`src/rtl/mem_wb_skid_reg.sv`:
```
// MEM/WB pipeline register with valid/ready handshake and a 2-entry skid buffer.
// Optional backpressure counter on stall_cnt is enabled by defining MEM_WB_STALL_CNT_EN.
module mem_wb_skid_reg #(
  parameter int DATA_W = 32,
  parameter int ADDR_W = 5,
  parameter int CNT_W  = 16
) (
  input  logic              clk,
  input  logic              reset,
  input  logic              flush,
  input  logic              in_valid,
  output logic              in_ready,
  input  logic [DATA_W-1:0] mem_data_in,
  input  logic [DATA_W-1:0] alu_result_in,
  input  logic [ADDR_W-1:0] reg_write_addr_in,
  input  logic              reg_write_en_in,
  input  logic              mem_to_reg_in,
  output logic              out_valid,
  input  logic              out_ready,
  output logic [DATA_W-1:0] mem_data_out,
  output logic [DATA_W-1:0] alu_result_out,
  output logic [ADDR_W-1:0] reg_write_addr_out,
  output logic              reg_write_en_out,
  output logic [DATA_W-1:0] wb_data,
  output logic [CNT_W-1:0]  stall_cnt
);

  localparam int PAY_W = 2*DATA_W + ADDR_W + 2;

  // Encoding keeps bit0 = main valid, bit1 = skid valid.
  typedef enum logic [1:0] {
    EMPTY = 2'b00,
    ONE   = 2'b01,
    FULL  = 2'b11
  } state_t;

  state_t           state;
  logic [PAY_W-1:0] main_q;
  logic [PAY_W-1:0] skid_q;
  logic [PAY_W-1:0] in_pay;
  logic             accept;
  logic             send;
  logic             head_en;
  logic             head_m2r;

  assign in_pay = {mem_data_in, alu_result_in, reg_write_addr_in,
                   reg_write_en_in, mem_to_reg_in};

  assign in_ready  = (state != FULL);
  assign out_valid = (state != EMPTY);
  assign accept    = in_valid & in_ready & ~flush;
  assign send      = out_valid & out_ready;

  always_ff @(posedge clk or negedge reset) begin
    if (!reset) begin
      state  <= EMPTY;
      main_q <= '0;
      skid_q <= '0;
    end else if (flush) begin
      state <= EMPTY;
    end else begin
      case (state)
        EMPTY: begin
          if (accept) begin
            main_q <= in_pay;
            state  <= ONE;
          end
        end
        ONE: begin
          if (accept && send) begin
            main_q <= in_pay;
          end else if (accept) begin
            skid_q <= in_pay;
            state  <= FULL;
          end else if (send) begin
            state <= EMPTY;
          end
        end
        FULL: begin
          if (send) begin
            main_q <= skid_q;
            state  <= ONE;
          end
        end
        default: state <= EMPTY;
      endcase
    end
  end

  assign {mem_data_out, alu_result_out, reg_write_addr_out, head_en, head_m2r} = main_q;

  // A bubble or flushed head must never produce a register-file write.
  assign reg_write_en_out = head_en & out_valid;
  assign wb_data          = head_m2r ? mem_data_out : alu_result_out;

`ifdef MEM_WB_STALL_CNT_EN
  logic [CNT_W-1:0] cnt_q;

  always_ff @(posedge clk or negedge reset) begin
    if (!reset) begin
      cnt_q <= '0;
    end else if (flush) begin
      cnt_q <= '0;
    end else if (out_valid && !out_ready && (cnt_q != '1)) begin
      cnt_q <= cnt_q + CNT_W'(1);
    end
  end

  assign stall_cnt = cnt_q;
`else
  assign stall_cnt = '0;
`endif

endmodule

```
`config.mk`:
```
export PLATFORM = ihp-sg13g2
export DESIGN_NAME = mem_wb_skid_reg
export DESIGN_NICKNAME = d
export VERILOG_FILES = /design/src/rtl/mem_wb_skid_reg.sv
export SDC_FILE = /design/constraint.sdc
export NUM_CORES = 1
export LEC_CHECK = 0
export BUFFER_PORTS_ARGS = -buffer_cell sg13g2_buf_4
export CAP_MARGIN = 20
export CORE_UTILIZATION = 40
export DETAILED_ROUTE_END_ITERATION = 6
export PLACE_DENSITY_LB_ADDON = 0.1
export SLEW_MARGIN = 10
export SYNTH_ARGS = -nofsm -noshare
export SYNTH_HDL_FRONTEND = slang
export SYNTH_SLANG_ARGS = --single-unit
```
`constraint.sdc`:
```
create_clock -name clk -period 0.86 [get_ports clk]
set_input_delay 0.086 -clock clk [delete_from_list [all_inputs] [get_ports clk]]
set_output_delay 0.086 -clock clk [all_outputs]
set_load 0.02 [all_outputs]
```
# Word level (Yosys, flattened, before mapping)
# Index checks and enable logic that the tools add are counted.
# W data, S select, Z words.
dict set report classes {
  n_addsub 0
  mul 0
  div 0
  order_cmp 0
  eq_ne 10
  shift 0
  mux 12
  bitwise 6
  n_reduce_logical 7
}
# cell count
set ops {}
lappend ops {{$mux W71} 3}
lappend ops {{$pmux W71 S3} 1}
lappend ops {{$mux W32} 1}
lappend ops {{$mux W2} 6}
lappend ops {{$ne A3 B3 Y1 const B} 3}
lappend ops {{$ne A2 B2 Y1 const B} 4}
lappend ops {{$reduce_and A4 Y1} 2}
lappend ops {{$pmux W2 S3} 1}
lappend ops {{$reduce_and A5 Y1} 1}
lappend ops {{$and A1 B1 Y1} 4}
lappend ops {{$ne A4 B4 Y1 const B} 1}
lappend ops {{$reduce_bool A3 Y1} 1}
lappend ops {{$eq A2 B1 Y1 const B} 1}
lappend ops {{$eq A2 B2 Y1 const B} 1}
lappend ops {{$logic_not A2 Y1} 1}
lappend ops {{$not A1 Y1} 2}
lappend ops {{$reduce_bool A2 Y1} 1}
lappend ops {{$logic_and A1 B1 Y1} 1}
dict set report word_totals {
  regBits 144
  latchBits 0
  mem_bits_rw 0
  romBits 0
  in_bits 76
  out_inout_bits 120
  word_cells 38
  mem_count 0
}

# Depth between registers and ports, before layout
# Gate-level depths: netlist of run 1.
dict set report logic_depth {
  depth_word 7
  depth_mapped 5
  ltp_nobuf 3
}

# Worst setup path before layout of run 1
# Ideal clock, no wire load.
dict set report synth_path {
  path_type {flip-flop to flip-flop}
  startpoint {register state[1]}
  endpoint {register main_q[0]}
  setup_time_ns 0.122
  arrival_time_ns 0.815
  required_ns 0.738
  setup_slack_ns -0.077
  path_stages_with_launch 6
  n_path_buf 2
  synth_period_minus_slack_ns 0.937
  path_cell_list {dfrbpq_1 nor2_2 nor4_2 buf_8 buf_16 mux2_1}
}
dict set report synth_via {
  elab_chain_len 6
  elab_cells_between_ends 15
  classes_between {6 x eq/ne; 1 x mux; 3 x bitwise; 5 x reduce/logical}
}
# element line
set synth_lines {}
lappend synth_lines {{start, declared} 37} ;# state_t state;
lappend synth_lines {{start signal, assigned} 56} ;# state <= EMPTY;
lappend synth_lines {{start signal, assigned} 60} ;# state <= EMPTY;
lappend synth_lines {{start signal, assigned} 66} ;# state <= ONE;
lappend synth_lines {{$ne A2 B2 Y1} 49} ;# assign in_ready = (state != FULL);
lappend synth_lines {{$and A1 B1 Y1 (2 in a row)} 51} ;# assign accept = in_valid & in_ready & ~flush;
lappend synth_lines {{$logic_and A1 B1 Y1} 70} ;# if (accept && send) begin
lappend synth_lines {{$ne A2 B2 Y1 (no line)} -}
lappend synth_lines {{$reduce_and A5 Y1 (no line)} -}
lappend synth_lines {{end signal, assigned} 65} ;# main_q <= in_pay;
lappend synth_lines {{end signal, assigned} 71} ;# main_q <= in_pay;
lappend synth_lines {{end signal, assigned} 81} ;# main_q <= skid_q;
lappend synth_lines {{end, declared} 38} ;# logic [PAY_W-1:0] main_q;
# Several ways; a longest one is shown, not always the timed one.
# A chain may end at the register's enable or synchronous reset.

# Worst setup path in the final report of run 1
dict set report layout_path {
  startpoint {register state[1]}
  endpoint {register state[0]}
}
dict set report layout_via {
  elab_chain_len 7
  elab_cells_between_ends 18
  classes_between {7 x eq/ne; 4 x mux; 3 x bitwise; 4 x reduce/logical}
}
# element line
set layout_lines {}
lappend layout_lines {{$ne A2 B2 Y1} 49}
lappend layout_lines {{$and A1 B1 Y1 (2 in a row)} 51}
lappend layout_lines {{$mux W2} 72} ;# end else if (accept) begin
lappend layout_lines {{$mux W2} 70}
lappend layout_lines {{$pmux W2 S3} 62} ;# case (state)
lappend layout_lines {{$mux W2} 59} ;# end else if (flush) begin
# Several ways; a longest one is shown, not always the timed one. The select of a mux whose other input is x is not followed.

==> results of run 1 <==
==> routing by layer <==
metal	global-route usage, %	up-vias	part of all wire, %
Metal3	12.6	24	47
Metal5	0	-	0
Metal2	17.5	2160	53
Metal1	-	2537	-
Metal4	0	0	0.70
==> worst max path at each step <==
stage | start | end | slack, ps
after CTS | main_q[0]$_DFFE_PN0P_ | wb_data[23] | -280
after detailed placement | state[0]$_DFFE_PN0P_ | main_q[69]$_DFFE_PN0P_ | -220
after global routing | state[1]$_DFFE_PN0P_ | state[0]$_DFFE_PN0P_ | -310
after floorplan | state[0]$_DFFE_PN0P_ | main_q[0]$_DFFE_PN0P_ | -60
final | state[1]$_DFFE_PN0P_ | state[0]$_DFFE_PN0P_ | -250
after global placement | state[0]$_DFFE_PN0P_ | main_q[69]$_DFFE_PN0P_ | -180
==> worst min-delay path, delay by kind of cell <==
| family | cells | cell delay [ps] |
|---|---|---|
| buffers and inverters | 3 | 210 |
| AND/OR/NAND/NOR | 2 | 120 |
==> cells in the mapped netlist (all sizes together) <==
library cell / count / area share [%]
mux2: 245 / 34
dfrbpq: 144 / 54
buf: 113 / 11
inv: 2 / 0.083
nand2: 2 / 0.11
nand2b: 2 / 0.14
nor2b: 2 / 0.14
nor3: 2 / 0.19
a21oi: 1 / 0.069
nor2: 1 / 0.083
nor4: 1 / 0.17
o21ai: 1 / 0.069
or2: 1 / 0.069
tielo: 1 / 0.055
==> cells in the final DEF (no fill, tap or decap) <==
master	netlist	final
mux2_1	245	245
buf_4	1	181
dfrbpq_1	144	134
dlygate4sd3_1	0	74
buf_8	9	68
buf_1	86	57
buf_16	14	42
inv_1	2	17
tielo	1	16
buf_2	3	14
dfrbpq_2	0	10
nand2_2	0	2
nand2b_1	2	2
or2_1	1	1
inv_2	0	1
nor2_2	1	1
nor2b_1	2	1
nor2b_2	0	1
nor4_2	1	1
o21ai_1	1	1
a21oi_1	1	1
nor3_2	1	1
nor3_1	1	1
==> layout make-up <==
type	count	area, sq um
sequential	144	7070
clock buffer	49	1500
tie	16	116
timing repair buffer	387	6380
fill	1491	12400
inverter	2	12.7
clock inverter	16	87.1
multi-input combinational	258	4590
==> kinds of logic after synthesis <==
group	count (synthesis)	share of synthesized area [%]
simple gates	11	0.896
flops	144	53.6
buf+inv	115	11.6
mux	245	33.8
compound gates	2	0.138
other cells	1	0.0551
==> metrics by stage <==
step / power (W) / setup TNS [ps] / setup WS, ps
global placement: 0.0154 / -20960 / -183
CTS: 0.0239 / -30490 / -280
floorplan: 0.0137 / -5740 / -57.4
finish: 0.0238 / -33690 / -251
global route: 0.0247 / -43960 / -313
detailed placement: 0.0155 / -23990 / -216
==> power by group <==
part / switching (W) / internal (W)
Clock: 0.00238 / 0.00556
Combinational: 0.00160 / 0.00278
Sequential: 0.000615 / 0.0109
==> state kept, by name, summed over array words and instances (netlist names) <==
register	count
main_q	71
state	2
skid_q	71
==> repair_timing <==
item	CTS	global route
hold buffers	74	0
endpoints found under the setup margin	178	184
setup buffers	27	25
resized for setup	63	36
pin swaps	5	3
hold endpoints to repair	116	0
==> metrics, run 1 <==
# setup viols final 178; Tmin final 1110 ps; vias in the first global route 5593; CP Data Arrival Time 1350 ps; outcome finished, violations left; post-synthesis instance area 13200 sq um; final worst slack -251 ps; syn avg cell area 25.4 sq um; Post-Place Cells 684; n_diodes 0; max-slew violation count 0; initial antenna violation count 0; largest net degree at the start of global routing 17; Starting DRT DRC Count 149; # Taps 0; Slew @ Worst Pin 226 ps; die height 216 microns; Worst R2R Setup Slack -250 ps; Req. time, crit path 1100 ps; Num CTS Buffers 49; io pins 196; Tot GR Track Use 7.40%; core area 32100 sq um; CTS Sinks 144; most frequent CP cell buf_1; unrepaired setup endpoints after global routing true; die area 46800 sq um; first-pass GRT wire length 39900 microns; CP max-delay cell dfrbpq_2; Area Overhead vs Synth 50.1%; R2R cell count 11; CP bufs+invs 9; Worst setup SP type register; die span in x 216 microns; CTS Root Cell buf_8; Post-Route WL 26000 microns; Port Buffers 179; Crit. path cell count 11; number of synthesis warnings 1; Hold Crit Depth 5; Starting Density 41.0%; WL/cell 29.8 microns; Worst path max stage delay 190 ps; clock buffer depth 3; post-layout util 61.5%; routed via count 4721; final net count 934; failing checks max-fanout violations, negative setup slack; ratio of cells with drive above 1 in the final layout 36.9%; Top delay family on crit path buffers and inverters; antenna viol nets, final 0; site row count 47; fmax 900 MHz; CP Class reg2reg; total congestion overflow 0; maximum VDD drop 19.0 mV; H-tree levels 5; launching point of the worst reg2reg path state[1]$_DFFE_PN0P_; hold endpoint state[1]$_DFFE_PN0P_; type of the worst min-delay path in2reg; Slew HR 91.0%; DP HPWL 19200 microns; DR WL Metal4 182 microns; worst skew pair latency 370 ps; first drt pass iteration count 4; PD cells 1210 nW/um^2; Hold WS 87.6 ps; DRC viols 0; CP cell instances nand2b_1 > buf_1 > buf_1 > buf_2 > buf_1 > buf_1 > buf_1 > buf_1 > buf_1 > buf_1 > a21oi_1; placed cell area 15500 sq um; Yosys cell types 19; Final Non-Filler Cells 872; Post-Synthesis Cells 518; Reg2Reg Capture Point state[0]$_DFFE_PN0P_; clk slew on worst S/H paths 30 ps; drt via density 5.41; Lkg Pwr 1010 nW; max-fanout violation count 1; Seq/Total Area, Yosys 53.6%; Crit Path Max Fanout 3; share of the cycle needed by the critical path after routing 129%; final instance area 19800 sq um; CP endpoint kind register; Clock Skew 2.95 ps; Final GP Congestion 0.567; wl on Metal2 13700 microns; final hold vios 0; HP Start in_valid; Metal3 wire length 12100 microns; CTS tree done; Max-Cap Viols 0; number of synthesized register bits 144
No activity file was read; power rests on OpenSTA's default activity.
==> inputs of run 2 (changes only) <==
SKIP_CTS_REPAIR_TIMING = 1   (was default)
==> run 2 against run 1 <==
- the flow still finishes with violations (max-fanout violations, negative setup slack)
- via count fell by 0.55%
- total power fell by 0.13%
- sequential power barely moved
- first-iteration DRC count rose by 4.7%
==> metrics, run 2 (synthesis results as in run 1) <==
outcome finished, violations left; failing checks max-fanout violations, negative setup slack; Max-Cap Viols 0; clk slew on worst S/H paths 30 ps; first-pass GRT wire length 37500 microns; Top delay family on crit path buffers and inverters; wl on Metal2 13500 microns; Top Registers main_q: 71 flops, skid_q: 71 flops, state: 2 flops; Starting DRT DRC Count 156; CP Class reg2out; # Taps 0; io pins 196; Worst setup SP type register; Worst path max stage delay 200 ps; Hold WS 7.53 ps; final net count 927; CP bufs+invs 3; initial antenna violation count 0; final instance area 19600 sq um; Post-Route WL 25700 microns; core area 32100 sq um; Area Overhead vs Synth 48.6%; max-fanout violation count 1; Tot GR Track Use 7.06%; final worst slack -241 ps; CTS tree done; vias in the first global route 5115; # fillers 1505; Crit Path Max Fanout 7; site row count 47; clock buffer depth 3; Clock Skew 3.12 ps; die height 216 microns; CP cell instances buf_8 > buf_2 > mux2_1 > buf_4; DP HPWL 19200 microns; H-tree levels 5; maximum VDD drop 19.0 mV; unrepaired setup endpoints after global routing true; Final GP Congestion 0.567; DR WL Metal4 77 microns; final hold vios 0; CTS Sinks 144; most common cell after layout, fill and taps aside mux2_1; share of the cycle needed by the critical path after routing 128%; max-slew violation count 0; total congestion overflow 0; PD cells 1220 nW/um^2; die span in x 216 microns; Slew HR 91.0%; Metal3 wire length 12100 microns; first drt pass iteration count 4; Num CTS Buffers 49; most frequent cells in the layout 245 x mux2_1, 180 x buf_4, 133 x dfrbpq_1, 73 x dlygate4sd3_1, 64 x buf_8; Lkg Pwr 1020 nW; n_diodes 0; type of the worst min-delay path in2reg; routed via count 4695; placed cell area 15500 sq um; Starting Density 41.0%; antenna viol nets, final 0; ratio of cells with drive above 1 in the final layout 36.6%; overall power 0.0238 W; CP Data Arrival Time 1010 ps; DRC viols 0; CTS Root Cell buf_8; Slew @ Worst Pin 226 ps; Port Buffers 179; FF/Latch Area 7070 sq um; drt via density 5.43; Worst R2R Setup Slack -230 ps; largest net degree at the start of global routing 17; Tmin final 1100 ps; area of the multi-input gates 4590 sq um; # setup viols final 177; post-layout util 60.8%; setup TNS -34180 ps; die area 46800 sq um; WL/cell 29.7 microns; CP max-delay cell dfrbpq_2; worst skew pair latency 370 ps; fmax 908 MHz; Req. time, crit path 770 ps; CP endpoint kind primary output
[run 2: cell types whose count changed in the layout (fill, tap and decap cells not counted), sizes merged]
cell / previous run / this run
buf: 362 / 356
dlygate4sd3: 74 / 73
[run 2: worst register-to-register path, stage delays in order (launching register included)]
cell      delay, ps
dfrbpq_2        210
nand2b_1        130
nor3_2          160
buf_2           130
buf_8            90
buf_16           80
mux2_1          160
[run 2: routing by layer]
metal	vias to the layer above	global-route usage, %	part of all wire, %
Metal2	2160	16.1	52
Metal4	0	0	0.30
Metal5	-	0	0
Metal1	2526	-	-
Metal3	9	12.5	47
[run 2: worst paths after layout]
kind / from / endpoint / cells after the start
worst min-delay path: out_ready / state[0]$_DFFE_PN0P_ / 4
worst max-delay path: main_q[0]$_DFFE_PN0P_ / wb_data[29] / 4
min in group asynchronous: reset / main_q[17]$_DFFE_PN0P_ / 2
worst min register to register: skid_q[0]$_DFFE_PN0P_ / skid_q[0]$_DFFE_PN0P_ / 1
max in group asynchronous: reset / main_q[19]$_DFFE_PN0P_ / 4
worst max register to register: state[1]$_DFFE_PN0P_ / skid_q[47]$_DFFE_PN0P_ / 6
[run 2: where the power goes]
| group | switching (W) | total, W | internal (W) |
|---|---|---|---|
| Clock | 0.00238 | 0.00795 | 0.00556 |
| Sequential | 0.000613 | 0.0115 | 0.0109 |
| Combinational | 0.00159 | 0.00434 | 0.00275 |
| Total | 0.00458 | 0.0238 | 0.0192 |
[run 2: area by class of cell]
type / count / share of cell area (%)
Timing Repair Buffer: 380 / 31.6
Tie cell: 16 / 0.594
Inverter: 2 / 0.0649
Multi-Input combinational cell: 258 / 23.5
Sequential cell: 144 / 36.2
Clock buffer: 49 / 7.69
Clock inverter: 16 / 0.445
[run 2: through the flow]
| step | cells | setup slack, ps |
|---|---|---|
| final | 865 | -241 |
| after detailed placement | 684 | -216 |
| after global routing | 865 | -314 |
| after CTS | 749 | -421 |
| after floorplan | 533 | -57.4 |
| after global placement | 684 | -183 |
==> inputs of run 3 (changes only) <==
CORE_MARGIN = 20   (was default)
==> run 3 against run 2 <==
- the run still ends with max-fanout violations, negative setup slack unresolved
- via count about the same
- hold slack got worse by 1.1 ps
- wire length increased by 3.9%
- count of clock-buffer cells in the layout unchanged
- die area increased by 4.7%
- clock skew increased by 4.3 ps
- highest routed layer unchanged
==> metrics, run 3 (synthesis results as in run 1) <==
PD cells 1210 nW/um^2; H-tree levels 5; n_diodes 0; CP cell instances buf_8 > buf_2 > mux2_1 > buf_4; area of the multi-input gates 4590 sq um; share of the cycle needed by the critical path after routing 128%; Clock Skew 7.41 ps; # fillers 1500; final hold vios 0; die span in x 221 microns; Tot GR Track Use 6.87%; outcome finished, violations left; core area 32100 sq um; Post-Place Cells 690; worst skew pair latency 370 ps; CTS tree done; DR WL Metal4 105 microns; Crit Path Max Fanout 8; clock buffer depth 3; # Taps 0; Worst path max stage delay 200 ps; first drt pass iteration count 4; max-fanout violation count 1; placed cell area 15700 sq um; CP bufs+invs 3; antenna viol nets, final 0; Final Non-Filler Cells 859; Max-Cap Viols 0; die area 49000 sq um; final instance area 19700 sq um; die height 221 microns; CP max-delay cell dfrbpq_2; most frequent cells in the layout 245 x mux2_1, 183 x buf_4, 140 x dfrbpq_1, 72 x dlygate4sd3_1, 64 x buf_8; Top delay family on crit path buffers and inverters; first-pass GRT wire length 37500 microns; CP endpoint kind primary output; Slew HR 92.3%; wl on Metal2 14400 microns; vias in the first global route 5042; Area Overhead vs Synth 49.5%; routed via count 4693; Top Registers main_q: 71 flops, skid_q: 71 flops, state: 2 flops; Num CTS Buffers 49; Starting Density 41.0%; ratio of cells with drive above 1 in the final layout 38.2%; final worst slack -239 ps; Post-Route WL 26700 microns; unrepaired setup endpoints after global routing true; max-slew violation count 0; site row count 47; FF/Latch Area 7060 sq um; drt via density 5.46; Hold WS 6.41 ps; Worst setup SP type register; Slew @ Worst Pin 192 ps; type of the worst min-delay path in2reg; Tmin final 1100 ps; clk slew on worst S/H paths 30 ps; failing checks max-fanout violations, negative setup slack; DP HPWL 19800 microns; top layer in use Metal4; DRC viols 0; total congestion overflow 0; Req. time, crit path 770 ps; # setup viols final 177; Port Buffers 179; io pins 196; CP Class reg2out; Final GP Congestion 0.539; WL/cell 31.0 microns; Starting DRT DRC Count 154; most common cell after layout, fill and taps aside mux2_1; initial antenna violation count 0; post-layout util 61.2%; fmax 910 MHz; CP Data Arrival Time 1010 ps; maximum VDD drop 19.2 mV; largest net degree at the start of global routing 17; final net count 921; Metal3 wire length 12200 microns; Lkg Pwr 1020 nW; CTS Root Cell buf_8; CTS Sinks 144
==> run 3: cell types whose count changed in the layout (fill, tap and decap cells not counted), sizes merged <==
cell / previous run / this run
dlygate4sd3: 73 / 72
buf: 356 / 351
==> run 3: routing by layer <==
layer | GRT usage [%] | vias to the layer above
Metal5 | 0 | -
Metal4 | 0 | 0
Metal3 | 11.8 | 17
Metal2 | 16.1 | 2158
Metal1 | - | 2518
==> run 3: tightest hold or removal path, delay by kind of cell <==
| kind | cells | cell delay, ps |
|---|---|---|
| buffers and inverters | 2 | 140 |
| and+or+nand+nor | 2 | 100 |
==> run 3: final timing paths <==
kind	slack, ps	end	start	depth (start not counted)
worst max-delay path	-240	wb_data[27]	main_q[0]$_DFFE_PN0P_	4
worst min-delay path	6	state[1]$_DFFE_PN0P_	in_valid	4
worst max register to register	-220	main_q[52]$_DFFE_PN0P_	state[0]$_DFFE_PN0P_	7
worst min register to register	310	skid_q[13]$_DFFE_PN0P_	skid_q[13]$_DFFE_PN0P_	1
max in group asynchronous	540	skid_q[14]$_DFFE_PN0P_	reset	3
min in group asynchronous	60	skid_q[32]$_DFFE_PN0P_	reset	2
==> run 3: cell type report <==
cell class,instances,share of cell area (%)
clock inverters,16,0.442
flip-flops and latches,144,35.9
repair buffers,374,32.1
inverters,2,0.0645
multi-input cells,258,23.3
clock buffers,49,7.64
tie cells,16,0.590
==> run 3: through the flow <==
step / setup TNS, ps / power [W] / setup slack, ps
after floorplan: -5740 / 0.0137 / -57.4
after global placement: -17020 / 0.0155 / -156
after detailed placement: -21720 / 0.0155 / -203
after CTS: -34020 / 0.0235 / -351
after global routing: -40930 / 0.0247 / -311
final: -32530 / 0.0238 / -239
==> run 3: power breakdown <==
group,switching [W],internal (W),total (W)
Combinational,0.00162,0.00277,0.00439
Sequential,0.000612,0.0109,0.0115
Clock,0.00240,0.00557,0.00797
Total,0.00464,0.0192,0.0238
